This design was run with modified .lib files in place of the original ASAP7 PDK's. Gate delays, capacitances and power were changed (see the excerpt below), so these are not the results of the original ASAP7. The PDK's .lef, .gds and wire RC files are unchanged.

`config.mk`:
```
export PLATFORM = asap7
export DESIGN_NAME = btb_predictor_flat
export DESIGN_NICKNAME = d
export VERILOG_FILES = /design/src/rtl/btb_if.sv /design/src/rtl/btb_predictor.sv /design/src/flat_wrapper.sv
export SDC_FILE = /design/constraint.sdc
export NUM_CORES = 1
export LEC_CHECK = 0
export BUFFER_PORTS_ARGS = -buffer_cell BUFx2_ASAP7_75t_R
export CAP_MARGIN = 20
export CORE_MARGIN = 1.5
export CORE_UTILIZATION = 56
export CORNER = WC
export CTS_CLUSTER_SIZE = 24
export DETAILED_ROUTE_END_ITERATION = 8
export MAX_ROUTING_LAYER = M5
export PLACE_DENSITY = 0.79
export SKIP_LAST_GASP = 1
export SYNTH_ARGS = -nofsm -noshare
export SYNTH_HDL_FRONTEND = slang
export SYNTH_SLANG_ARGS = --single-unit
export WC_NLDM_LIB_FILES = /design/modified/asap7sc7p5t_AO_RVT_SS_nldm_211120.lib /design/modified/asap7sc7p5t_INVBUF_RVT_SS_nldm_220122.lib /design/modified/asap7sc7p5t_OA_RVT_SS_nldm_211120.lib /design/modified/asap7sc7p5t_SIMPLE_RVT_SS_nldm_211120.lib /design/modified/asap7sc7p5t_SEQ_RVT_SS_nldm_220123.lib
```
`constraint.sdc`:
```
# times in ps, capacitances in fF
create_clock -name clk -period 666 [get_ports clk]
set_clock_uncertainty 20 [all_clocks]
set_input_delay 0 -clock clk [delete_from_list [all_inputs] [get_ports clk]]
set_output_delay 0 -clock clk [all_outputs]
set_load 1 [all_outputs]
```
`src/rtl/btb_if.sv`:
```
// Fetch / resolve port bundle for the branch target buffer.
//   master : drives fetch_pc, the update port and flush_all; observes the
//            prediction and the performance counters
//   slave  : the predictor itself
// Signals:
//   fetch_pc          PC being fetched this cycle
//   predicted_taken   lookup hit with a taken-leaning counter
//   predicted_target  stored target on a taken prediction, else fetch_pc+4
//   update_en         execute stage resolved a jump/branch
//   update_pc         PC of the resolved instruction
//   update_target     resolved target address
//   update_taken      resolved direction (1 = taken)
//   mispredict        execute redirected the PC this cycle
//   flush_all         invalidate every entry at the next edge
//   lookup_count      saturating count of update_en cycles
//   mispred_count     saturating count of update_en & mispredict cycles
interface btb_if #(
    parameter int CNT_W = 16
);
    logic [31:0]      fetch_pc;
    logic             predicted_taken;
    logic [31:0]      predicted_target;
    logic             update_en;
    logic [31:0]      update_pc;
    logic [31:0]      update_target;
    logic             update_taken;
    logic             mispredict;
    logic             flush_all;
    logic [CNT_W-1:0] lookup_count;
    logic [CNT_W-1:0] mispred_count;

    modport master (
        output fetch_pc, update_en, update_pc, update_target, update_taken,
               mispredict, flush_all,
        input  predicted_taken, predicted_target, lookup_count, mispred_count
    );

    modport slave (
        input  fetch_pc, update_en, update_pc, update_target, update_taken,
               mispredict, flush_all,
        output predicted_taken, predicted_target, lookup_count, mispred_count
    );
endinterface

```
`src/rtl/btb_predictor.sv`:
```
// Fetch-stage branch target buffer with 2-bit saturating direction counters.
// Direct-mapped: index = pc[IDX_W+1:2], tag = pc[31:IDX_W+2].
// Ports:
//   clk    system clock, rising edge
//   rst_n  asynchronous reset, active low
//   bus    btb_if slave: fetch lookup, resolve/update port, flush, perf counters
// Lookup is purely combinational on the registered table, so an update to
// the same index in the same cycle is only visible from the next cycle on.
module btb_predictor #(
    parameter int ENTRIES = 8,
    parameter int IDX_W   = 3,
    parameter int CNT_W   = 16
) (
    input  logic  clk,
    input  logic  rst_n,
    btb_if.slave  bus
);

    localparam int TAG_W = 32 - IDX_W - 2;
    localparam logic [CNT_W-1:0] CNT_MAX = {CNT_W{1'b1}};
    localparam logic [CNT_W-1:0] CNT_ONE = {{(CNT_W-1){1'b0}}, 1'b1};

    logic [ENTRIES-1:0] valid_q, valid_d;
    logic [TAG_W-1:0]   tag_q    [ENTRIES];
    logic [TAG_W-1:0]   tag_d    [ENTRIES];
    logic [31:0]        target_q [ENTRIES];
    logic [31:0]        target_d [ENTRIES];
    logic [1:0]         cnt_q    [ENTRIES];
    logic [1:0]         cnt_d    [ENTRIES];
    logic [CNT_W-1:0]   lookup_q, lookup_d;
    logic [CNT_W-1:0]   mispred_q, mispred_d;

    logic [IDX_W-1:0]   f_idx, u_idx;
    logic [TAG_W-1:0]   f_tag, u_tag;
    logic               f_hit, u_hit, f_taken;

    // PC bits [1:0] never take part in index or tag.
    logic unused_pc_lsbs;
    assign unused_pc_lsbs = ^{bus.fetch_pc[1:0], bus.update_pc[1:0]};

    // ---------------- lookup ----------------
    assign f_idx   = bus.fetch_pc[IDX_W+1:2];
    assign f_tag   = bus.fetch_pc[31:IDX_W+2];
    assign f_hit   = valid_q[f_idx] && (tag_q[f_idx] == f_tag);
    assign f_taken = f_hit && cnt_q[f_idx][1];

    assign bus.predicted_taken  = f_taken;
    assign bus.predicted_target = f_taken ? target_q[f_idx] : bus.fetch_pc + 32'd4;
    assign bus.lookup_count     = lookup_q;
    assign bus.mispred_count    = mispred_q;

    // ---------------- update ----------------
    assign u_idx = bus.update_pc[IDX_W+1:2];
    assign u_tag = bus.update_pc[31:IDX_W+2];
    assign u_hit = valid_q[u_idx] && (tag_q[u_idx] == u_tag);

    always_comb begin
        valid_d  = valid_q;
        tag_d    = tag_q;
        target_d = target_q;
        cnt_d    = cnt_q;

        // Flush wins over a same-cycle update; cnt/target are left as-is.
        if (bus.flush_all) begin
            valid_d = '0;
        end else if (bus.update_en) begin
            if (u_hit) begin
                if (bus.update_taken) begin
                    cnt_d[u_idx]    = (cnt_q[u_idx] == 2'b11) ? 2'b11 : cnt_q[u_idx] + 2'd1;
                    target_d[u_idx] = bus.update_target;
                end else begin
                    cnt_d[u_idx]    = (cnt_q[u_idx] == 2'b00) ? 2'b00 : cnt_q[u_idx] - 2'd1;
                end
            end else if (bus.update_taken) begin
                // Allocate (or evict an alias) in weakly-taken state.
                valid_d[u_idx]  = 1'b1;
                tag_d[u_idx]    = u_tag;
                target_d[u_idx] = bus.update_target;
                cnt_d[u_idx]    = 2'b10;
            end
        end
    end

    // Perf counters ignore flush and saturate at all-ones.
    always_comb begin
        lookup_d  = lookup_q;
        mispred_d = mispred_q;
        if (bus.update_en) begin
            if (lookup_q != CNT_MAX) begin
                lookup_d = lookup_q + CNT_ONE;
            end
            if (bus.mispredict && (mispred_q != CNT_MAX)) begin
                mispred_d = mispred_q + CNT_ONE;
            end
        end
    end

    always_ff @(posedge clk or negedge rst_n) begin
        if (!rst_n) begin
            valid_q   <= '0;
            lookup_q  <= '0;
            mispred_q <= '0;
            for (int i = 0; i < ENTRIES; i++) begin
                tag_q[i]    <= '0;
                target_q[i] <= '0;
                cnt_q[i]    <= 2'b01;
            end
        end else begin
            valid_q   <= valid_d;
            tag_q     <= tag_d;
            target_q  <= target_d;
            cnt_q     <= cnt_d;
            lookup_q  <= lookup_d;
            mispred_q <= mispred_d;
        end
    end

endmodule
```
`src/flat_wrapper.sv`:
```
// flat-port wrapper written by rule: the top's interface ports become plain ports
module btb_predictor_flat 
#(
    parameter int ENTRIES = 8,
    parameter int IDX_W   = 3,
    parameter int CNT_W   = 16
)
  (clk, rst_n, bus_fetch_pc, bus_update_en, bus_update_pc, bus_update_target, bus_update_taken, bus_mispredict, bus_flush_all, bus_predicted_taken, bus_predicted_target, bus_lookup_count, bus_mispred_count);
  btb_if #(.CNT_W(CNT_W)) bus_i ();
  input  logic clk;
  input  logic rst_n;
  input wire logic [$bits(bus_i.fetch_pc)-1:0] bus_fetch_pc;
  input wire logic [$bits(bus_i.update_en)-1:0] bus_update_en;
  input wire logic [$bits(bus_i.update_pc)-1:0] bus_update_pc;
  input wire logic [$bits(bus_i.update_target)-1:0] bus_update_target;
  input wire logic [$bits(bus_i.update_taken)-1:0] bus_update_taken;
  input wire logic [$bits(bus_i.mispredict)-1:0] bus_mispredict;
  input wire logic [$bits(bus_i.flush_all)-1:0] bus_flush_all;
  output wire logic [$bits(bus_i.predicted_taken)-1:0] bus_predicted_taken;
  output wire logic [$bits(bus_i.predicted_target)-1:0] bus_predicted_target;
  output wire logic [$bits(bus_i.lookup_count)-1:0] bus_lookup_count;
  output wire logic [$bits(bus_i.mispred_count)-1:0] bus_mispred_count;
  assign bus_i.fetch_pc = bus_fetch_pc;
  assign bus_i.update_en = bus_update_en;
  assign bus_i.update_pc = bus_update_pc;
  assign bus_i.update_target = bus_update_target;
  assign bus_i.update_taken = bus_update_taken;
  assign bus_i.mispredict = bus_mispredict;
  assign bus_i.flush_all = bus_flush_all;
  assign bus_predicted_taken = bus_i.predicted_taken;
  assign bus_predicted_target = bus_i.predicted_target;
  assign bus_lookup_count = bus_i.lookup_count;
  assign bus_mispred_count = bus_i.mispred_count;
  btb_predictor #(.ENTRIES(ENTRIES), .IDX_W(IDX_W), .CNT_W(CNT_W)) u_core (.clk(clk), .rst_n(rst_n), .bus(bus_i));
endmodule
```
`asap7_excerpts/config.mk`:
```
# Excerpt of asap7/config.mk
# The design's config.mk overrides what is set with ?=.
export DONT_USE_CELLS          = *x1p*_ASAP7* *xp*_ASAP7*
export DONT_USE_CELLS          += SDF* ICG*
export PLACE_DENSITY ?= 0.60
export MIN_ROUTING_LAYER       ?= M2
export MIN_CLK_ROUTING_LAYER   ?= M4
export MAX_ROUTING_LAYER       ?= M7
```
`asap7_excerpts/tech.lef`:
```
# Excerpt of asap7/lef/asap7_tech_1x_201209.lef
LAYER M2
  TYPE ROUTING ;
  DIRECTION HORIZONTAL ;
  WIDTH 0.018 ;
  PITCH 0.045 0.036 ;
END M2
LAYER M3
  TYPE ROUTING ;
  DIRECTION VERTICAL ;
  PITCH 0.036 ;
  WIDTH 0.018 ;
END M3
LAYER M4
  TYPE ROUTING ;
  DIRECTION HORIZONTAL ;
  PITCH 0.048 ;
  WIDTH 0.024 ;
END M4
LAYER M5
  TYPE ROUTING ;
  DIRECTION VERTICAL ;
  PITCH 0.048 ;
  WIDTH 0.024 ;
END M5
LAYER M6
  TYPE ROUTING ;
  DIRECTION HORIZONTAL ;
  PITCH 0.064 ;
  WIDTH 0.032 ;
END M6
LAYER M7
  TYPE ROUTING ;
  DIRECTION VERTICAL ;
  PITCH 0.064 ;
  WIDTH 0.032 ;
  TYPE ROUTING ;
  DIRECTION VERTICAL ;
END M7
# Excerpt of asap7/lef/asap7sc7p5t_28_R_1x_220121a.lef
SITE asap7sc7p5t
  CLASS CORE ;
  SIZE 0.054 BY 0.270 ;
END asap7sc7p5t
```
`asap7_excerpts/setRC.tcl`:
```
# Excerpt of asap7/setRC.tcl
# Resistance in kohm and capacitance in fF, per um of wire. Final timing uses extracted values instead.
set_layer_rc -layer M2 -resistance 4.62311E-02 -capacitance 1.84542E-01
set_layer_rc -layer M3 -resistance 3.63251E-02 -capacitance 1.53955E-01
set_layer_rc -layer M4 -resistance 2.03083E-02 -capacitance 1.89434E-01
set_layer_rc -layer M5 -resistance 1.93005E-02 -capacitance 1.71593E-01
set_layer_rc -layer M6 -resistance 1.18619E-02 -capacitance 1.76146E-01
set_layer_rc -layer M7 -resistance 1.25311E-02 -capacitance 1.47030E-01
set_wire_rc -signal -resistance 3.23151E-02 -capacitance 1.73323E-01
set_wire_rc -clock -resistance 5.13971E-02 -capacitance 1.44549E-01
```
`asap7_excerpts/modified/cells.lib`:
```
/* Modified .lib (not the original ASAP7 values) */
/* An excerpt, not the whole library; the values are the modified ones that the flow read. Cells:
   for some kinds of gate, the type with the most instances after synthesis of the first run. Some
   cells of the worst setup path after layout of the first run are included. Delay tables are given
   for some arcs of that path, cut to the rows and columns near its slews and loads. Of an arc's
   conditions, only those that set its delay on the path are kept. Further tables are examples, with
   their first few index points only. Units and nominal conditions, the same in each file, are given
   once. Other cells, attributes and tables are omitted. */
/* /design/modified/asap7sc7p5t_AO_RVT_SS_nldm_211120.lib (modified) */
library (asap7sc7p5t_AO_RVT_SS_nldm_211120) {
  delay_model : table_lookup;
  capacitive_load_unit (1,ff);
  leakage_power_unit : "1pW";
  time_unit : "1ps";
  voltage_unit : "1V";
  nom_voltage : 0.63;
  lu_table_template (delay_template_7x7_x1) {
    variable_1 : input_net_transition;
    variable_2 : total_output_net_capacitance;
  }
  power_lut_template (power_template_7x7_x1) {
    variable_1 : input_transition_time;
    variable_2 : total_output_net_capacitance;
  }
  cell (AO21x1_ASAP7_75t_R) {
    area : 0.08748;
    leakage_power () {
      value : 957.342;
    }
    pin (Y) {
      direction : output;
      function : "(A1 * A2) + (B)";
      internal_power () {
        related_pin : "B";
        when : "(!A1 * !A2)";
        rise_power (power_template_7x7_x1) {
          index_1 ("5, 10");
          index_2 ("0.72, 1.44, 2.88");
          values ( \
            "0.0899985, 0.0929508, 0.0952071", \
            "0.0873915, 0.0904581, 0.0929276" \
          );
        }
      }
    }
    pin (A1) {
      direction : input;
      capacitance : 0.653423;
      rise_capacitance : 0.653423;
      fall_capacitance : 0.643966;
    }
    pin (A2) {
      direction : input;
      capacitance : 0.67088;
      rise_capacitance : 0.670578;
      fall_capacitance : 0.67088;
    }
    pin (B) {
      direction : input;
      capacitance : 0.672009;
      rise_capacitance : 0.667183;
      fall_capacitance : 0.672009;
    }
  }
  cell (AO33x2_ASAP7_75t_R) {
    area : 0.1458;
    pin (Y) {
      direction : output;
      function : "(A1 * A2 * A3) + (B1 * B2 * B3)";
      timing () {
        related_pin : "A1";
        timing_sense : positive_unate;
        timing_type : combinational;
        when : "(A2 * A3 * B1 * B2 * !B3)";
        cell_fall (delay_template_7x7_x1) {
          index_1 ("40, 80");
          index_2 ("1.44, 2.88");
          values ( \
            "80.2174, 87.9158", \
            "91.8498, 99.5515" \
          );
        }
      }
    }
    pin (A1) {
      direction : input;
      capacitance : 0.580591;
      rise_capacitance : 0.577243;
      fall_capacitance : 0.580591;
    }
    pin (A2) {
      direction : input;
      capacitance : 0.501744;
      rise_capacitance : 0.501744;
      fall_capacitance : 0.498061;
    }
    pin (A3) {
      direction : input;
      capacitance : 0.544544;
      rise_capacitance : 0.544544;
      fall_capacitance : 0.538992;
    }
    pin (B1) {
      direction : input;
      capacitance : 0.62249;
      rise_capacitance : 0.62249;
      fall_capacitance : 0.622423;
    }
    pin (B2) {
      direction : input;
      capacitance : 0.54914;
      rise_capacitance : 0.54914;
      fall_capacitance : 0.542745;
    }
    pin (B3) {
      direction : input;
      capacitance : 0.575479;
      rise_capacitance : 0.575479;
      fall_capacitance : 0.568;
    }
  }
}
/* /design/modified/asap7sc7p5t_INVBUF_RVT_SS_nldm_220122.lib (modified) */
library (asap7sc7p5t_INVBUF_RVT_SS_nldm_211120) {
  lu_table_template (delay_template_7x7_x1) {
    variable_1 : input_net_transition;
    variable_2 : total_output_net_capacitance;
  }
  cell (BUFx12f_ASAP7_75t_R) {
    area : 0.26244;
    pin (Y) {
      direction : output;
      function : "A";
      timing () {
        related_pin : "A";
        timing_sense : positive_unate;
        timing_type : combinational;
        cell_fall (delay_template_7x7_x1) {
          index_1 ("20, 40, 80, 160");
          index_2 ("5.76, 11.52, 23.04, 46.08");
          values ( \
            "27.8969, 31.2385, 36.81, 46.6457", \
            "34.469, 37.8873, 43.4941, 53.3485", \
            "44.0327, 47.6344, 53.5135, 63.5496", \
            "56.7213, 60.6962, 66.941, 77.3672" \
          );
        }
      }
    }
    pin (A) {
      direction : input;
      capacitance : 2.21931;
      rise_capacitance : 2.21931;
      fall_capacitance : 2.21832;
    }
  }
  cell (BUFx2_ASAP7_75t_R) {
    area : 0.0729;
    leakage_power () {
      value : 1829.32;
    }
    pin (Y) {
      direction : output;
      function : "A";
      timing () {
        related_pin : "A";
        timing_sense : positive_unate;
        timing_type : combinational;
        cell_fall (delay_template_7x7_x1) {
          index_1 ("10, 20");
          index_2 ("1.44, 2.88, 5.76");
          values ( \
            "28.1685, 32.6154, 40.2098", \
            "31.6401, 36.1027, 43.6869" \
          );
        }
      }
    }
    pin (A) {
      direction : input;
      capacitance : 0.51663;
      rise_capacitance : 0.51663;
      fall_capacitance : 0.516502;
    }
  }
  cell (INVx1_ASAP7_75t_R) {
    area : 0.04374;
    leakage_power () {
      value : 473.796;
    }
    pin (Y) {
      direction : output;
      function : "!A";
      timing () {
        related_pin : "A";
        timing_sense : negative_unate;
        timing_type : combinational;
        cell_rise (delay_template_7x7_x1) {
          index_1 ("5, 10, 20");
          index_2 ("0.72, 1.44, 2.88");
          values ( \
            "7.05458, 10.3825, 16.9539", \
            "8.3109, 11.6618, 18.2407", \
            "10.7991, 14.2204, 20.8141" \
          );
        }
      }
    }
    pin (A) {
      direction : input;
      capacitance : 0.497739;
      rise_capacitance : 0.497739;
      fall_capacitance : 0.497176;
    }
  }
}
/* /design/modified/asap7sc7p5t_OA_RVT_SS_nldm_211120.lib (modified) */
library (asap7sc7p5t_OA_RVT_SS_nldm_211120) {
  lu_table_template (delay_template_7x7_x1) {
    variable_1 : input_net_transition;
    variable_2 : total_output_net_capacitance;
  }
  power_lut_template (power_template_7x7_x1) {
    variable_1 : input_transition_time;
    variable_2 : total_output_net_capacitance;
  }
  cell (OA211x2_ASAP7_75t_R) {
    area : 0.11664;
    pin (Y) {
      direction : output;
      function : "(A1 * B * C) + (A2 * B * C)";
      timing () {
        related_pin : "C";
        timing_sense : positive_unate;
        timing_type : combinational;
        when : "(A1 * A2 * B)";
        cell_fall (delay_template_7x7_x1) {
          index_1 ("20, 40");
          index_2 ("1.44, 2.88");
          values ( \
            "66.2814, 73.2027", \
            "74.4465, 81.3289" \
          );
        }
      }
    }
    pin (A1) {
      direction : input;
      capacitance : 0.556597;
      rise_capacitance : 0.553566;
      fall_capacitance : 0.556597;
    }
    pin (A2) {
      direction : input;
      capacitance : 0.592126;
      rise_capacitance : 0.592126;
      fall_capacitance : 0.591572;
    }
    pin (B) {
      direction : input;
      capacitance : 0.448879;
      rise_capacitance : 0.448879;
      fall_capacitance : 0.44272;
    }
    pin (C) {
      direction : input;
      capacitance : 0.461442;
      rise_capacitance : 0.461442;
      fall_capacitance : 0.452971;
    }
  }
  cell (OAI22x1_ASAP7_75t_R) {
    area : 0.1458;
    leakage_power () {
      value : 1686.39;
    }
    pin (Y) {
      direction : output;
      function : "(!A1 * !A2) + (!B1 * !B2)";
      internal_power () {
        related_pin : "B2";
        when : "(!A1 * A2 * !B1)";
        rise_power (power_template_7x7_x1) {
          index_1 ("5, 10");
          index_2 ("0.72, 1.44");
          values ( \
            "0.246007, 0.246786", \
            "0.243007, 0.243406" \
          );
        }
      }
    }
    pin (A1) {
      direction : input;
      capacitance : 1.21324;
      rise_capacitance : 1.20355;
      fall_capacitance : 1.21324;
    }
    pin (A2) {
      direction : input;
      capacitance : 1.38349;
      rise_capacitance : 1.38349;
      fall_capacitance : 1.38102;
    }
    pin (B1) {
      direction : input;
      capacitance : 1.10721;
      rise_capacitance : 1.10721;
      fall_capacitance : 1.10413;
    }
    pin (B2) {
      direction : input;
      capacitance : 1.27732;
      rise_capacitance : 1.27732;
      fall_capacitance : 1.26374;
    }
  }
}
/* /design/modified/asap7sc7p5t_SIMPLE_RVT_SS_nldm_211120.lib (modified) */
library (asap7sc7p5t_SIMPLE_RVT_SS_nldm_211120) {
  lu_table_template (delay_template_7x7_x1) {
    variable_1 : input_net_transition;
    variable_2 : total_output_net_capacitance;
  }
  cell (AND2x2_ASAP7_75t_R) {
    area : 0.08748;
    leakage_power () {
      value : 2461.72;
    }
    pin (Y) {
      direction : output;
      function : "(A * B)";
      timing () {
        related_pin : "A";
        timing_sense : positive_unate;
        timing_type : combinational;
        cell_rise (delay_template_7x7_x1) {
          index_1 ("5, 10, 20");
          index_2 ("1.44, 2.88, 5.76");
          values ( \
            "19.5488, 23.4686, 30.3724", \
            "20.5339, 24.4517, 31.3604", \
            "22.3436, 26.2493, 33.1558" \
          );
        }
      }
    }
    pin (A) {
      direction : input;
      capacitance : 0.496721;
      rise_capacitance : 0.496721;
      fall_capacitance : 0.485241;
    }
    pin (B) {
      direction : input;
      capacitance : 0.544331;
      rise_capacitance : 0.543776;
      fall_capacitance : 0.544331;
    }
  }
  cell (MAJx2_ASAP7_75t_R) {
    area : 0.13122;
    leakage_power () {
      value : 2206.33;
    }
    pin (Y) {
      direction : output;
      function : "(A * B) + (A * C) + (B * C)";
      timing () {
        related_pin : "A";
        timing_sense : positive_unate;
        timing_type : combinational;
        cell_rise (delay_template_7x7_x1) {
          index_1 ("5, 10, 20");
          index_2 ("1.44, 2.88, 5.76");
          values ( \
            "38.6862, 45.8714, 58.314", \
            "40.5472, 47.7124, 60.1702", \
            "44.4476, 51.5971, 64.0312" \
          );
        }
      }
    }
    pin (A) {
      direction : input;
      capacitance : 0.65038;
      rise_capacitance : 0.650045;
      fall_capacitance : 0.65038;
    }
    pin (B) {
      direction : input;
      capacitance : 1.22409;
      rise_capacitance : 1.21426;
      fall_capacitance : 1.22409;
    }
    pin (C) {
      direction : input;
      capacitance : 1.03267;
      rise_capacitance : 1.03267;
      fall_capacitance : 1.03067;
    }
  }
  cell (NAND2x1_ASAP7_75t_R) {
    area : 0.08748;
    leakage_power () {
      value : 754.726;
    }
    pin (Y) {
      direction : output;
      function : "(!A) + (!B)";
      timing () {
        related_pin : "B";
        timing_sense : negative_unate;
        timing_type : combinational;
        cell_fall (delay_template_7x7_x1) {
          index_1 ("40, 80");
          index_2 ("0.72, 1.44");
          values ( \
            "21.3229, 27.4191", \
            "27.2948, 35.6574" \
          );
        }
      }
    }
    pin (A) {
      direction : input;
      capacitance : 1.10988;
      rise_capacitance : 1.10988;
      fall_capacitance : 1.0709;
    }
    pin (B) {
      direction : input;
      capacitance : 1.10933;
      rise_capacitance : 1.10922;
      fall_capacitance : 1.10933;
    }
  }
  cell (NOR2x1_ASAP7_75t_R) {
    area : 0.08748;
    leakage_power () {
      value : 743.892;
    }
    pin (Y) {
      direction : output;
      function : "(!A * !B)";
      timing () {
        related_pin : "A";
        timing_sense : negative_unate;
        timing_type : combinational;
        cell_rise (delay_template_7x7_x1) {
          index_1 ("5, 10, 20");
          index_2 ("0.72, 1.44, 2.88");
          values ( \
            "11.853, 15.8056, 23.6245", \
            "13.2403, 17.2222, 25.0732", \
            "15.6419, 19.6535, 27.5523" \
          );
        }
      }
    }
    pin (A) {
      direction : input;
      capacitance : 1.24107;
      rise_capacitance : 1.20528;
      fall_capacitance : 1.24107;
    }
    pin (B) {
      direction : input;
      capacitance : 1.26146;
      rise_capacitance : 1.26146;
      fall_capacitance : 1.25919;
    }
  }
  cell (OR3x1_ASAP7_75t_R) {
    area : 0.08748;
    leakage_power () {
      value : 1273.84;
    }
    pin (Y) {
      direction : output;
      function : "(A) + (B) + (C)";
    }
    pin (A) {
      direction : input;
      capacitance : 0.659015;
      rise_capacitance : 0.659015;
      fall_capacitance : 0.658127;
    }
    pin (B) {
      direction : input;
      capacitance : 0.613084;
      rise_capacitance : 0.605171;
      fall_capacitance : 0.613084;
    }
    pin (C) {
      direction : input;
      capacitance : 0.613709;
      rise_capacitance : 0.602988;
      fall_capacitance : 0.613709;
    }
  }
  cell (OR4x1_ASAP7_75t_R) {
    area : 0.10206;
    pin (Y) {
      direction : output;
      function : "(A) + (B) + (C) + (D)";
      timing () {
        related_pin : "C";
        timing_sense : positive_unate;
        timing_type : combinational;
        cell_fall (delay_template_7x7_x1) {
          index_1 ("10, 20, 40, 80");
          index_2 ("2.88, 5.76");
          values ( \
            "60.0577, 73.771", \
            "61.587, 75.2981", \
            "64.4276, 78.126", \
            "69.8133, 83.6146" \
          );
        }
      }
    }
    pin (A) {
      direction : input;
      capacitance : 0.664786;
      rise_capacitance : 0.664786;
      fall_capacitance : 0.661404;
    }
    pin (B) {
      direction : input;
      capacitance : 0.611856;
      rise_capacitance : 0.604177;
      fall_capacitance : 0.611856;
    }
    pin (C) {
      direction : input;
      capacitance : 0.607024;
      rise_capacitance : 0.597536;
      fall_capacitance : 0.607024;
    }
    pin (D) {
      direction : input;
      capacitance : 0.629935;
      rise_capacitance : 0.618349;
      fall_capacitance : 0.629935;
    }
  }
  cell (TIEHIx1_ASAP7_75t_R) {
    area : 0.04374;
    leakage_power () {
      value : 0.677112;
    }
    pin (H) {
      direction : output;
      function : "1";
    }
  }
  cell (XNOR2x2_ASAP7_75t_R) {
    area : 0.16038;
    leakage_power () {
      value : 2033.58;
    }
    pin (Y) {
      direction : output;
      function : "(A * B) + (!A * !B)";
      timing () {
        related_pin : "A";
        timing_sense : positive_unate;
        timing_type : combinational;
        when : "B";
        cell_rise (delay_template_7x7_x1) {
          index_1 ("5, 10");
          index_2 ("1.44, 2.88, 5.76");
          values ( \
            "29.9701, 35.5011, 45.0577", \
            "31.2139, 36.7468, 46.3043" \
          );
        }
      }
    }
    pin (A) {
      direction : input;
      capacitance : 0.830016;
      rise_capacitance : 0.829267;
      fall_capacitance : 0.830016;
    }
    pin (B) {
      direction : input;
      capacitance : 0.790088;
      rise_capacitance : 0.790088;
      fall_capacitance : 0.711756;
    }
  }
}
/* /design/modified/asap7sc7p5t_SEQ_RVT_SS_nldm_220123.lib (modified) */
library (asap7sc7p5t_SEQ_RVT_SS_nldm_220123) {
  lu_table_template (delay_template_7x7) {
    variable_1 : input_net_transition;
    variable_2 : total_output_net_capacitance;
  }
  power_lut_template (passive_power_template_7x1) {
    variable_1 : input_transition_time;
  }
  cell (DFFASRHQNx1_ASAP7_75t_R) {
    area : 0.37908;
    leakage_power () {
      value : 2843.12;
    }
    pin (QN) {
      direction : output;
      function : "IQN";
      timing () {
        related_pin : "CLK";
        timing_sense : non_unate;
        timing_type : rising_edge;
        cell_rise (delay_template_7x7) {
          index_1 ("20, 40");
          index_2 ("0.72, 1.44, 2.88, 5.76");
          values ( \
            "99.5948, 109.623, 126.204, 153.65", \
            "108.134, 118.137, 134.715, 162.171" \
          );
        }
      }
    }
    pin (CLK) {
      direction : input;
      capacitance : 0.394924;
      rise_capacitance : 0.394924;
      fall_capacitance : 0.39439;
      internal_power () {
        when : "(!D * !RESETN * !SETN * !QN)";
        rise_power (passive_power_template_7x1) {
          index_1 ("5, 10");
          values ( \
            "0.227127, 0.225445" \
          );
        }
      }
    }
    pin (D) {
      direction : input;
      capacitance : 0.480308;
      rise_capacitance : 0.480308;
      fall_capacitance : 0.474741;
    }
    pin (RESETN) {
      direction : input;
      capacitance : 0.640663;
      rise_capacitance : 0.640663;
      fall_capacitance : 0.63797;
    }
    pin (SETN) {
      direction : input;
      capacitance : 0.934033;
      rise_capacitance : 0.934033;
      fall_capacitance : 0.933569;
    }
    ff (IQN,IQNN) {
      clear : "!SETN";
      clocked_on : "CLK";
      next_state : "!D";
      preset : "!RESETN";
    }
  }
}
```
# results with the modified .lib
# Yosys cells after proc, flatten, opt, wreduce, memory -nomap -nowiden
# Index checks and enable logic that the tools add are counted.
[op_classes]
n_addsub = 5
n_lt_le_gt_ge = 6
n_eq_ne = 6
mux = 41
bitwise = 8
n_reduce_logical = 16
[ops]
columns = ["operator", "n"]
rows = [
  ["bitwise mux 256 bit", 1],
  ["bitwise mux 216 bit", 1],
  ["binary-select mux 27 bit (select 3 bit)", 2],
  ["2-to-1 mux 27 bit", 5],
  ["2-to-1 mux 32 bit", 4],
  ["binary-select mux 32 bit (select 3 bit)", 1],
  ["demux 32 bit (select 3 bit)", 1],
  ["demux 27 bit (select 3 bit)", 1],
  ["equality test 27 bit", 2],
  ["2-to-1 mux 16 bit", 3],
  ["adder 16 x 1 -> 16 bit, second input constant", 2],
  ["adder 32 x 3 -> 32 bit, second input constant", 1],
  ["bitwise mux 16 bit", 2],
  ["2-to-1 mux 8 bit", 4],
  ["!= test 16 bit, second input constant", 2],
  ["bitwise OR 8 bit", 2],
  ["2-to-1 mux 2 bit", 7],
  ["binary-select mux 2 bit (select 3 bit)", 2],
  ["AND reduction 3 bit", 3],
  ["bitwise AND 8 bit", 1],
  ["greater-or-equal comparator 4 bit, second input constant", 2],
  ["less-than comparator 3 x 4 -> 1 bit, second input constant", 2],
  ["NOT 3 -> 4 bit", 2],
  ["NOT 8 bit", 1],
  ["16 further kinds", 28],
]
[word_totals]
ff_bits = 528
in_bits = 102
out_inout_bits = 65
wordCells = 109

# Depth between registers and ports, before layout
# Gate-level depths: netlist of the first run.
[depth]
word_depth = 9
mapped_depth = 16
mapped_depth_nobuf = 9

# Worst setup path after synthesis of the first run
# OpenSTA, ideal clock, no wires.
[synth_path]
path_type = "reg2reg"
from = "register u_core.tag_q[211] in the netlist's numbering"
to = "register u_core.tag_q[152] in the netlist's numbering"
setup_ps = 51.3
t_arrival_ps = 671.7
t_required_ps = 594.7
setup_slack_ps = -77.0
path_stages_with_launch = 13
n_path_buf = 3
synth_period_minus_slack_ps = 743.0
cell_sequence = "DFFASRHQNx1 -> OR3x1 -> OA211x2 -> AO31x2 -> AO33x2 -> OR3x1 -> OR4x1 -> OR4x2 -> BUFx6f -> OA21x2 -> BUFx12f -> BUFx12f -> OAI22x1"
[synth_via]
elab_chain_cells = 7
[synth_lines]
columns = ["item", "line", "source"]
rows = [
  ["start: declaration", "btb_predictor.sv:24", "logic [TAG_W-1:0] tag_q [ENTRIES];"],
  ["start signal: assignment", "btb_predictor.sv:110", "tag_q <= tag_d;"],
  ["binary-select mux 27 bit (select 3 bit)", "btb_predictor.sv:55", "assign u_hit = valid_q[u_idx] && (tag_q[u_idx] == u_tag);"],
  ["2-to-1 mux 27 bit (implied by the code) (2 in a row)", "btb_predictor.sv:55", ""],
  ["equality test 27 bit", "btb_predictor.sv:55", ""],
  ["logical AND 1 bit", "btb_predictor.sv:55", ""],
  ["NOT 1 bit (no source line)", "--", ""],
  ["AND reduction 4 bit (no source line)", "--", ""],
]
# No other way between the ends. The select of a mux whose other input is x is not followed.
# A chain may end at the register's enable or synchronous reset.

# Worst setup path in the final report of the first run
[layout_path]
from = "register u_core.tag_q[140] in the netlist's numbering"
to = "output bus_predicted_target[5]"
[layout_via]
elab_chain_cells = 7
[layout_lines]
columns = ["item", "line", "source"]
rows = [
  ["binary-select mux 27 bit (select 3 bit)", "btb_predictor.sv:44", "assign f_hit = valid_q[f_idx] && (tag_q[f_idx] == f_tag);"],
  ["2-to-1 mux 27 bit (implied by the code) (2 in a row)", "btb_predictor.sv:44", ""],
  ["equality test 27 bit", "btb_predictor.sv:44", ""],
  ["logical AND 1 bit", "btb_predictor.sv:44", ""],
  ["logical AND 1 bit", "btb_predictor.sv:45", "assign f_taken = f_hit && cnt_q[f_idx][1];"],
  ["2-to-1 mux 32 bit", "btb_predictor.sv:48", "assign bus.predicted_target = f_taken ? target_q[f_idx] : bus.fetch_pc + 32'd4;"],
  ["end: declaration", "flat_wrapper.sv:20", "output wire logic [$bits(bus_i.predicted_target)-1:0] bus_predicted_target;"],
]
# No other way between the ends. The select of a mux whose other input is x is not followed.

# The excerpt's cells in the synthesized netlist of the first run
[synth_cells_by_type]
columns = ["cell_type", "n", "area_um2"]
rows = [
  ["DFFASRHQNx1", 528, 200.154],
  ["AO21x1", 423, 37.004],
  ["NAND2x1", 336, 29.393],
  ["NOR2x1", 273, 23.882],
  ["BUFx2", 247, 18.006],
  ["OAI22x1", 243, 35.429],
  ["AND2x2", 187, 16.359],
  ["INVx1", 175, 7.654],
  ["OR3x1", 124, 10.848],
  ["OA211x2", 122, 14.230],
  ["XNOR2x2", 65, 10.425],
  ["OR4x1", 36, 3.674],
  ["BUFx12f", 17, 4.461],
  ["AO33x2", 10, 1.458],
  ["MAJx2", 2, 0.262],
  ["TIEHIx1", 1, 0.044],
  ["types not in the excerpt (30)", 465, 58.407],
  ["all cells", 3254, 471.692],
]

# Slew, load and delay along the final worst setup path of the first run
# Extracted parasitics: loads include the wires, and delays are computed at the effective capacitance, not at the whole load.
[layout_path_start]
path_type = "reg2out"
launch_clock_arrival_ps = 148.5
[layout_arcs]
columns = ["cell_type", "arc", "edges", "wire_delay_in_ps", "input_slew_ps", "fanout", "load_cap_fF", "cell_delay_ps", "out_arrival_ps"]
rows = [
  ["DFFASRHQNx1", "CLK to QN", "rise to rise", 0.0, 24.4, 2, 2.05, 118.4, 266.9],
  ["NAND2x1", "B to Y", "rise to fall", 0.3, 62.6, 1, 0.99, 27.5, 294.7],
  ["OA211x2", "C to Y", "fall to fall", 0.1, 30.7, 1, 0.70, 67.1, 361.9],
  ["OR4x1", "C to Y", "fall to fall", 0.0, 22.5, 2, 3.16, 62.9, 424.8],
  ["AO33x2", "A1 to Y", "fall to fall", 1.0, 40.5, 1, 0.60, 75.9, 501.7],
  ["OR5x1", "B to Y", "fall to fall", 0.0, 24.1, 1, 1.65, 61.8, 563.5],
  ["OR5x1", "C to Y", "fall to fall", 0.3, 30.1, 1, 0.78, 59.4, 623.3],
  ["OR4x2", "B to Y", "fall to fall", 0.0, 21.5, 5, 7.87, 77.9, 701.2],
  ["BUFx12f", "A to Y", "fall to fall", 1.6, 53.0, 17, 16.51, 40.0, 742.8],
  ["AO21x1", "B to Y", "fall to fall", 8.9, 37.6, 1, 0.86, 47.5, 799.2],
  ["OA21x2", "B to Y", "fall to fall", 0.1, 20.0, 1, 0.62, 30.6, 829.9],
  ["BUFx2", "A to Y", "fall to fall", 0.0, 15.1, 1, 1.31, 29.5, 859.4],
]
[layout_capture]
t_arrival_ps = 859.6
t_required_ps = 646.0
setup_slack_ps = -213.6

# results with the modified .lib
==> impl_metrics.tcl, run 1 <==
set metrics [dict create \
    rows 107 \
    p_leak_nw 5070 \
    wl_per_cell_um 2.89 \
    hold_viol_final 0 \
    fmax_ghz 1.14 \
    core_um2 838 \
    drtPass1Iterations 5 \
    setup_viol 273 \
    routabilityCongestion 0.719 \
    violations "setup timing" \
    clk_pin_slew_ps 27 \
    synth_seq_area_share_pct 42.4 \
    track_usage_pct 20.7 \
    die_w_um 32.0 \
    min_period_ps 880 \
    clock_path_buffers 3 \
    finalMaxSlewViolations 0 \
    final_common_cell "BUFx2" \
    initial_core_util_pct 56.3 \
    ys.flop_type "DFFASRHQNx1" \
    cp.arrival_ps 860 \
    yosysWarnings 1 \
    min_from "bus_update_target[2]" \
    startpoint "u_core.tag_q[140]" \
    yosysTopAreaCell "DFFASRHQNx1" \
    ant_nets 0 \
    synth.distinct_cells 46 \
    wl_m2_um 4180 \
    netlist_area_um2 472 \
    ios 167 \
    htree_levels 1 \
    grt_first_pass_wirelength_um 20700 \
    synthArstFlopShare_pct 100 \
    maxCapViolCount 0 \
    final_cell_mix "889 x BUFx2, 528 x DFFASRHQNx1, 528 x TIEHIx1" \
    wirelength_um 14300 \
    route.detailed.drc 0 \
    min_period_over_period_pct 132 \
    place_ws_ps -49.2 \
    hold_path.class "primary input to register" \
    drtIter0Drc 1266 \
    cts-root-buf "BUFx8" \
    fillCellCount 4109 \
    antenna_cells 0 \
    r2r-start "u_core.tag_q[61]" \
    cp-start-kind "register" \
    crit_fanout 17 \
    synth_top_area_share_pct 42.4 \
    multiInputGateArea_um2 236 \
    ir_drop_mv 2.84 \
    vias_per_cell 8.10 \
    grt_overflow 0 \
    dr_wl_m4_um 2680 \
    clkLatencyLatePin_ps 151 \
    grt_setup_unrepaired "true" \
    powerDensity_nw_per_um2 3950 \
    synth.top_cells.by_area "DFFASRHQNx1 42%, AO21x1 7.8%, OAI22x1 7.5%, NAND2x1 6.2%, NOR2x1 5.1%" \
    dr_total_vias 39900 \
    outcome "complete, but fails checks" \
    drive_above_1_share_pct 38.6 \
    ys_ff_latch 528 \
    worst_slack_ps -214 \
    r2r_slack_ps -117 \
    die-area_um2 1030 \
    numCtsBuffers 29 \
    crit_path_end_kind "primary output" \
    finalSetupTns_ps -26305 \
    criticalPathCategory "register to primary output" \
    avgSynthCellArea_um2 0.145 \
    crit_required_ps 646 \
    grt_start_max_net_pins 93 \
    tightest_slew_ps 294 \
    io_buffers 164 \
    cts.sink_count 528 \
    nets 4743 \
    cts_tree "built" \
    first_global_vias 34700 \
    seq_area_um2 200 \
    routed-wl-m3_um 7030 \
    slew_headroom_pct 8.04 \
    postSynthCellCount 3254 \
    die-height_um 32.0 \
    dpl.hpwl_um 9630 \
    area_growth_pct 24.3 \
]
==> worst paths after layout <==
check	end	depth (start not counted)
setup / recovery	bus_predicted_target[5]	11
hold / removal	u_core.target_q[34]	7
setup reg to reg	u_core.tag_q[77]	14
hold reg to reg	u_core.tag_q[81]	1
max in group asynchronous	u_core.cnt_q[12]	9
min in group asynchronous	u_core.tag_q[28]	8
==> per-stage QoR <==
step           utilization (%)  hold WS (ps)  total power [mW]  instance area, µm²  std cells
6_report                  70.0          3.64              2.32                 586       4931
5_1_grt                   70.0         0.617              2.37                 586       4931
4_1_cts                   69.0         0.522              2.29                 578       4889
3_5_place_dp              64.1         -2.66              1.83                 537       4450
3_3_place_gp              64.1         -2.42              1.82                 537       4450
2_1_floorplan                -         -72.7              1.65                 496       3781
==> area by class of cell <==
cell class              instances  share of cell area (%)
inverters                     177                    1.34
clock inverters                16                   0.333
flip-flops and latches        528                    34.1
tie cells                     528                    3.94
well taps                     268                    1.33
clock buffers                  37                    1.77
repair buffers               1148                    16.9
multi-input cells            2229                    40.2
==> registers in the layout, summed over array words and instances (netlist names) <==
name / count
u_core.valid_q: 8
u_core.tag_q: 216
u_core.bus.lookup_count: 16
u_core.cnt_q: 16
u_core.bus.mispred_count: 16
u_core.target_q: 256
==> where the power goes <==
part	total (mW)	leakage [nW]	internal, mW	switching, mW
combinational	0.768	3870	0.370	0.394
sequential	1.11	960	0.964	0.145
clock	0.437	234	0.178	0.259
==> cell usage after synthesis, types with 7 or more instances <==
| library cell | number |
|---|---|
| DFFASRHQNx1 | 528 |
| AO21x1 | 423 |
| NAND2x1 | 336 |
| NOR2x1 | 273 |
| BUFx2 | 247 |
| OAI22x1 | 243 |
| AND2x2 | 187 |
| INVx1 | 175 |
| OR3x1 | 124 |
| OA211x2 | 122 |
| XNOR2x2 | 65 |
| OA222x2 | 59 |
| OA21x2 | 46 |
| OR2x2 | 44 |
| BUFx3 | 38 |
| OR4x1 | 36 |
| AOI21x1 | 35 |
| OA22x2 | 35 |
| AND3x1 | 33 |
| OAI21x1 | 27 |
| AND4x1 | 26 |
| AOI211x1 | 22 |
| BUFx12f | 17 |
| XOR2x2 | 13 |
| BUFx6f | 12 |
| AO33x2 | 10 |
| OR5x1 | 10 |
| AND5x1 | 9 |
| AO221x1 | 8 |
| AO32x1 | 7 |
| AOI22x1 | 7 |
==> cell families after synthesis <==
family,Yosys count,share of synthesized area (%)
other,1,0.00927
XOR/XNOR,78,2.65
flip-flops,528,42.4
AND/OR/NAND/NOR,1089,20.7
AO/OA/AOI/OAI,1059,26.6
adder cells (fa/ha/maj),2,0.0556
buffers and inverters,497,7.63
==> layer usage <==
layer / part of all wire (%) / track usage, %
M7: 0 / -
M6: 0 / -
M5: 2.6 / 2.31
M4: 19 / 3.91
M3: 49 / 33.1
M2: 29 / 38.1
==> repair_timing <==
item                       4_1_cts  5_1_grt
hold endpoints to repair      1052        0
setup buffers                   13       34
hold buffers                   371        0
pin swaps                        7      159
cloned                           2       14
setup endpoints to repair      273      274
==> worst max-delay path, cell delays in order (launching register included) <==
cell	delay [ps]
DFFASRHQNx1	118
NAND2x1	27
OA211x2	67
OR4x1	63
AO33x2	76
OR5x1	62
OR5x1	59
OR4x2	78
BUFx12f	40
AO21x1	48
OA21x2	31
BUFx2	30
Note: power is estimated with default switching activity, not from simulation.
==> run 2: changes to the inputs <==
Settings changed: ABC_AREA set to 1, CORE_UTILIZATION 56 to 57, PLACE_DENSITY 0.79 to 0.8.
# results with the modified .lib
==> run 2 against run 1 <==
Against the previous run:
- the run still ends with setup timing unresolved
- hold slack better by 2.9 ps
- critical endpoint is now bus_predicted_target[26]
- via count is 5.1% higher
- register-to-register slack better by 120 ps
- die area is 6.1% higher
- synthesized area is 8.6% higher
- largest cell class unchanged
- synthesized cell count is 35% higher
==> impl_metrics.tcl, run 2 <==
set metrics [dict create \
    drive_above_1_share_pct 28.2 \
    clock_path_buffers 3 \
    ant_nets 0 \
    synthSimpleGateAreaFrac_pct 29.0 \
    setup_viol 32 \
    cts_tree "built" \
    grt_setup_unrepaired "true" \
    p_leak_nw 5040 \
    place_ws_ps 24.0 \
    r2r-start "u_core.tag_q[195]" \
    min_period_ps 685 \
    p_switching_uw 752 \
    largest_reg_flops 256 \
    regMostFlops "u_core.target_q" \
    clkLatencyLatePin_ps 153 \
    drtPass1Iterations 5 \
    first_global_vias 37000 \
    vias_per_cell 7.37 \
    dr_wl_m4_um 2690 \
    wl_per_cell_um 2.52 \
    antenna_cells 0 \
    fillCellCount 4597 \
    fmax_ghz 1.46 \
    crit_fanout 7 \
    ys_ff_latch 528 \
    startpoint "u_core.tag_q[108]" \
    routed-wl-m3_um 7050 \
    violations "setup timing" \
    outcome "complete, but fails checks" \
    tightest_slew_ps 250 \
    wl_m2_um 4080 \
    wirelength_um 14300 \
    avgSynthCellArea_um2 0.117 \
    worst_slack_ps -18.8 \
    cts.sink_count 528 \
    synthAdderAreaFrac_pct 0.0512 \
    final_cell_mix "1002 x INVx1, 777 x AND3x1, 673 x BUFx2" \
    final_common_cell "INVx1" \
    pwr-share-comb_pct 33.7 \
    top_regs "u_core.target_q x256, u_core.tag_q x216" \
    cp-start-kind "register" \
    drtIter0Drc 1174 \
    synth_xor_area_share_pct 1.75 \
    track_usage_pct 20.1 \
    power_frac_seq_pct 44.8 \
    finalMaxSlewViolations 0 \
    die-height_um 33.0 \
    slew_headroom_pct 21.9 \
    cp.arrival_ps 665 \
    reg2reg_depth 14 \
    min_from "bus_update_target[13]" \
    clk_pin_slew_ps 25 \
    stdcell_area_um2 594 \
    dpl.hpwl_um 9080 \
    synth.top_cells.by_area "DFFASRHQNx1 39%, AND3x1 13%, INVx1 8.6%, NOR2x1 6.2%, AND2x2 6.0%" \
    timing.hold.ws_ps 6.53 \
    route.detailed.drc 0 \
    criticalPathCategory "register to primary output" \
    io_buffers 164 \
    hold_path.class "primary input to register" \
    hold_depth 8 \
    ir_drop_mv 2.58 \
    grt_first_pass_wirelength_um 21100 \
    dr_total_vias 42000 \
    yosysWarnings 1 \
    synthArstFlopShare_pct 100 \
    crit_required_ps 646 \
    die_w_um 33.0 \
    hold_viol_final 0 \
    yosysTopAreaCell "DFFASRHQNx1" \
    rows 110 \
    postSynthCellCount 4390 \
    netlist_area_um2 512 \
    grt_start_max_net_pins 91 \
    post_dp_cell_area_um2 543 \
    ios 167 \
    initial_core_util_pct 57.7 \
    final_util_pct 66.8 \
    area_growth_pct 15.9 \
    cts-root-buf "BUFx8" \
    core_um2 889 \
    powerDensity_nw_per_um2 3640 \
    synth_most_common_cell "INVx1" \
    synth_compound_area_share_pct 16.4 \
    htree_levels 1 \
    intPower_mw 1.40 \
    synth.distinct_cells 32 \
    min_period_over_period_pct 103 \
    ys.flop_type "DFFASRHQNx1" \
    finalSetupTns_ps -432 \
    numCtsBuffers 31 \
    synth_top_area_share_pct 39.1 \
    die-area_um2 1090 \
    synth_seq_area_share_pct 39.1 \
    grt_overflow 0 \
    nets 5494 \
    clkPwrFrac_pct 21.6 \
    crit_path_end_kind "primary output" \
    r2r_slack_ps 0.3 \
    maxCapViolCount 0 \
    synthTopCellsByCount "1008 x INVx1, 786 x AND3x1, 528 x DFFASRHQNx1" \
    synth_comb_area_leader "simple AND/OR/NAND/NOR gates" \
    routabilityCongestion 0.712 \
    netSwitchingFraction_pct 34.8 \
]
## run 2: cell count changes after synthesis, sizes merged, moves of 124 or more
cell	delta
AND2	+168
NAND2	-333
OR3	-124
OA21	+141
OAI22	-243
AND3	+753
AO22	+124
INV	+834
## run 2: path summary, 6_finish.rpt
check,to
max reg2reg,u_core.tag_q[5]
max in group asynchronous,u_core.cnt_q[4]
min reg2reg,u_core.valid_q[1]
max,bus_predicted_target[26]
min,u_core.target_q[77]
min in group asynchronous,u_core.valid_q[7]
## run 2: critical path: stages (launching register included)
cell	delay, ps
DFFASRHQNx1	112
BUFx3	35
OA21x2	32
AND3x1	30
NOR2x1	26
XOR2x2	57
AND4x1	32
AND3x1	27
AND3x4	42
BUFx12f	37
NOR2x2	16
OR2x2	33
BUFx3	28
## run 2: cell families after synthesis
group                      count (synthesis)
AOI/OAI and AO/OA                        807
and+or+nand+nor                         1662
DFF                                      528
other                                      1
adders and majority gates                  2
xor gates and xnor gates                  55
buffers and inverters                   1335
## run 2: timing repair
item | in CTS | in global routing
hold buffers | 427 | 0
endpoints found under the setup margin | 33 | 58
setup buffers | 6 | 20
pin swaps | 5 | 14
cloned | 5 | 0
endpoints found under the hold margin | 1056 | 0
## run 2: power groups by stage
stage / clock [mW] / sequential [mW] / combinational [mW]
after floorplan: 0 / 0.971 / 0.564
final: 0.465 / 0.966 / 0.727
after CTS: 0.461 / 0.965 / 0.710
after global placement: 0 / 0.975 / 0.665
after detailed placement: 0 / 0.978 / 0.672
after global routing: 0.483 / 0.974 / 0.761
## run 2: through the flow
| step | power [mW] | std cells |
|---|---|---|
| finish | 2.16 | 5693 |
| global route | 2.22 | 5693 |
| CTS | 2.14 | 5673 |
| detailed placement | 1.65 | 5177 |
| global placement | 1.64 | 5177 |
| floorplan | 1.53 | 4917 |
## run 2: final cells by class
class | count | area [µm²] | share of cell area (%)
Clock buffer | 39 | 11.0 | 1.86
Clock inverter | 19 | 3.15 | 0.531
Inverter | 1011 | 44.5 | 7.49
Multi-Input combinational cell | 2526 | 243 | 40.9
Sequential cell | 528 | 200 | 33.7
Tap cell | 276 | 8.05 | 1.36
Tie cell | 528 | 23.1 | 3.89
Timing Repair Buffer | 766 | 61.0 | 10.3
## run 2: metal layers
metal	part of all wire [%]	track usage (%)	vias up
M4	19	4.38	362
M7	0	-	-
M3	49	32.4	4321
M1	-	-	15300
M6	0	-	0
M5	3.5	3.19	0
M2	28	35.4	22000
==> run 3: changes to the inputs <==
Settings changed: CORE_MARGIN 1.5 to not set, PLACE_DENSITY 0.8 to 0.77.
# results with the modified .lib
==> run 3 against run 2 <==
Against the previous run:
- the run still ends with setup timing unresolved
- global-route usage grew 1.3 points
- count of clock-buffer cells in the layout up 1
- via count up 0.18%
- maximum frequency rose by 0.15%
- critical path depth up 2
- sequential share of layout area about the same
- utilization about the same
- sequential power about the same
- cell count down 0.32%
- cell area about the same
- worst setup slack improved by 0.99 ps
- critical path type unchanged
- largest cell class unchanged
==> impl_metrics.tcl, run 3 (synthesized netlist as in run 2, its figures left out) <==
set metrics [dict create \
    outcome "complete, but fails checks" \
    violations "setup timing" \
    cts_tree "built" \
    cp.arrival_ps 664 \
    min_period_ps 684 \
    top_regs "u_core.target_q x256, u_core.tag_q x216" \
    nets 5476 \
    wirelength_um 14400 \
    slew_headroom_pct 12.8 \
    p_leak_nw 5050 \
    die-height_um 32.0 \
    cp-start-kind "register" \
    reg2reg_depth 16 \
    p_switching_uw 746 \
    drtIter0Drc 1071 \
    fillCellCount 4844 \
    criticalPathCategory "register to primary output" \
    tightest_slew_ps 279 \
    initial_core_util_pct 57.7 \
    track_usage_pct 21.4 \
    io_buffers 164 \
    p_total_mw 2.15 \
    r2r-start "u_core.tag_q[51]" \
    clkPwrFrac_pct 21.3 \
    ir_drop_mv 2.36 \
    routed-wl-m3_um 7030 \
    crit_path_end_kind "primary output" \
    largest_reg_flops 256 \
    setup_viol 38 \
    powerDensity_nw_per_um2 3630 \
    maxCapViolCount 0 \
    ant_nets 0 \
    ios 167 \
    wl_per_cell_um 2.53 \
    intPower_mw 1.40 \
    dr_total_vias 42100 \
    numCtsBuffers 31 \
    grt_start_max_net_pins 95 \
    final_cell_mix "1003 x INVx1, 775 x AND3x1, 631 x BUFx2" \
    dpl.hpwl_um 8960 \
    hold_path.class "primary input to asynchronous set/reset pin" \
    die_w_um 32.0 \
    finalMaxSlewViolations 0 \
    core_um2 889 \
    finalSetupTns_ps -412 \
    routabilityCongestion 0.707 \
    drtPass1Iterations 5 \
    grt_busiest_layer "M2" \
    use_m3_pct 33.9 \
    worstPathCellList "INVx1 -> AND3x1 -> NOR2x1 -> AND3x1 -> AND2x2 -> OAI21x1 -> AND4x1 -> AND2x2 -> AND3x1 -> AND3x4 -> BUFx16f -> NOR2x1 -> OR2x2 -> BUFx2" \
    multiInputGateArea_um2 244 \
    wl_m2_um 4310 \
    dr_wl_m4_um 2520 \
    htree_levels 1 \
    global_route.usage.m2_pct 38.6 \
    crit_top_cell "AND3x1" \
    route.detailed.drc 0 \
    cts.sink_count 528 \
    grt_setup_unrepaired "true" \
    clkLatencyLatePin_ps 154 \
    crit_fanout 7 \
    r2r_slack_ps -6 \
    die-area_um2 1020 \
    seq_area_um2 200 \
    crit_required_ps 646 \
    rr_endpoint "u_core.tag_q[195]" \
    cts-root-buf "BUFx8" \
    hold_viol_final 0 \
    first_global_vias 37100 \
    grt_overflow 0 \
    final_common_cell "INVx1" \
    m4_usage_pct 4.25 \
    regMostFlops "u_core.target_q" \
    max_stage_delay_ps 119 \
    fmax_ghz 1.46 \
    vias_per_cell 7.41 \
    worst_slack_ps -17.8 \
    cpMaxStageDelayCell "DFFASRHQNx1" \
    clk_pin_slew_ps 27 \
    netSwitchingFraction_pct 34.6 \
    power_frac_seq_pct 45.0 \
    grt_first_pass_wirelength_um 21200 \
    rows 110 \
    drive_above_1_share_pct 28.4 \
    clock_path_buffers 3 \
    pwr-share-comb_pct 33.8 \
    min_period_over_period_pct 103 \
    area_growth_pct 15.9 \
    antenna_cells 0 \
]
run 3: cell types whose count changed in the layout (fill, tap and decap cells not counted), moves of 3 or more:
cell    change
BUFx8       +3
AND2x4      +3
BUFx3      +18
NOR2x2     +20
INVx4       +3
BUFx5       +6
AND2x2      -3
NOR2x1     -20
AND3x2      +4
BUFx2      -42
BUFx6f      -5
run 3: worst max-delay path by stage:
stage                                  from                  endpoint  slack, ps  cells past startpoint
after global routing       u_core.tag_q[87]  bus_predicted_target[25]        -35                     12
after global placement     bus_update_pc[4]         u_core.tag_q[149]         34                     17
after detailed placement   bus_update_pc[4]         u_core.tag_q[157]         30                     17
after floorplan            u_core.tag_q[36]          u_core.tag_q[20]         69                     16
final                     u_core.tag_q[152]  bus_predicted_target[20]        -18                     14
after CTS                 u_core.tag_q[108]  bus_predicted_target[25]        -12                     12
run 3: metrics by stage:
stage	hold slack, ps	instance area, µm²	utilization [%]	instances	setup slack [ps]
6_report	4.62	594	66.8	5675	-17.8
5_1_grt	2.02	594	66.8	5675	-35.4
4_1_cts	0.123	591	66.5	5662	-11.8
2_1_floorplan	-72.7	535	-	4917	68.7
3_5_place_dp	-3.10	542	61.0	5160	29.6
3_3_place_gp	-2.62	542	61.0	5160	33.6
run 3: worst max-delay path, delay by kind of cell (launching register included):
| family | cells | cell delay, ps |
|---|---|---|
| compound gates | 1 | 24 |
| buf+inv | 3 | 91 |
| flops | 1 | 119 |
| simple gates | 10 | 269 |
run 3: cell type report:
type / instances / share of cell area [%]
multi-input cells: 2526 / 41.1
flip-flops and latches: 528 / 33.7
repair buffers: 748 / 10.2
inverters: 1011 / 7.49
clock inverters: 18 / 0.395
well taps: 276 / 1.36
clock buffers: 40 / 1.88
tie cells: 528 / 3.89
run 3: timing repair:
| action | 4_1_cts | 5_1_grt |
|---|---|---|
| setup buffers | 19 | 13 |
| endpoints found under the hold margin | 1056 | 0 |
| cloned | 5 | 0 |
| hold buffers | 420 | 0 |
| setup endpoints to repair | 33 | 107 |
| pin swaps | 14 | 14 |
run 3: routing by layer:
layer	part of all wire [%]	vias up
M1	-	15200
M2	30	22500
M3	49	4036
M4	18	314
M5	3.5	0
M6	0	0
M7	0	-
run 3: power by group through the flow:
stage	sequential, mW	combinational (mW)	clock [mW]
after floorplan	0.971	0.564	0
after global placement	0.978	0.662	0
after detailed placement	0.980	0.669	0
after CTS	0.967	0.711	0.456
after global routing	0.976	0.761	0.478
final	0.968	0.727	0.458
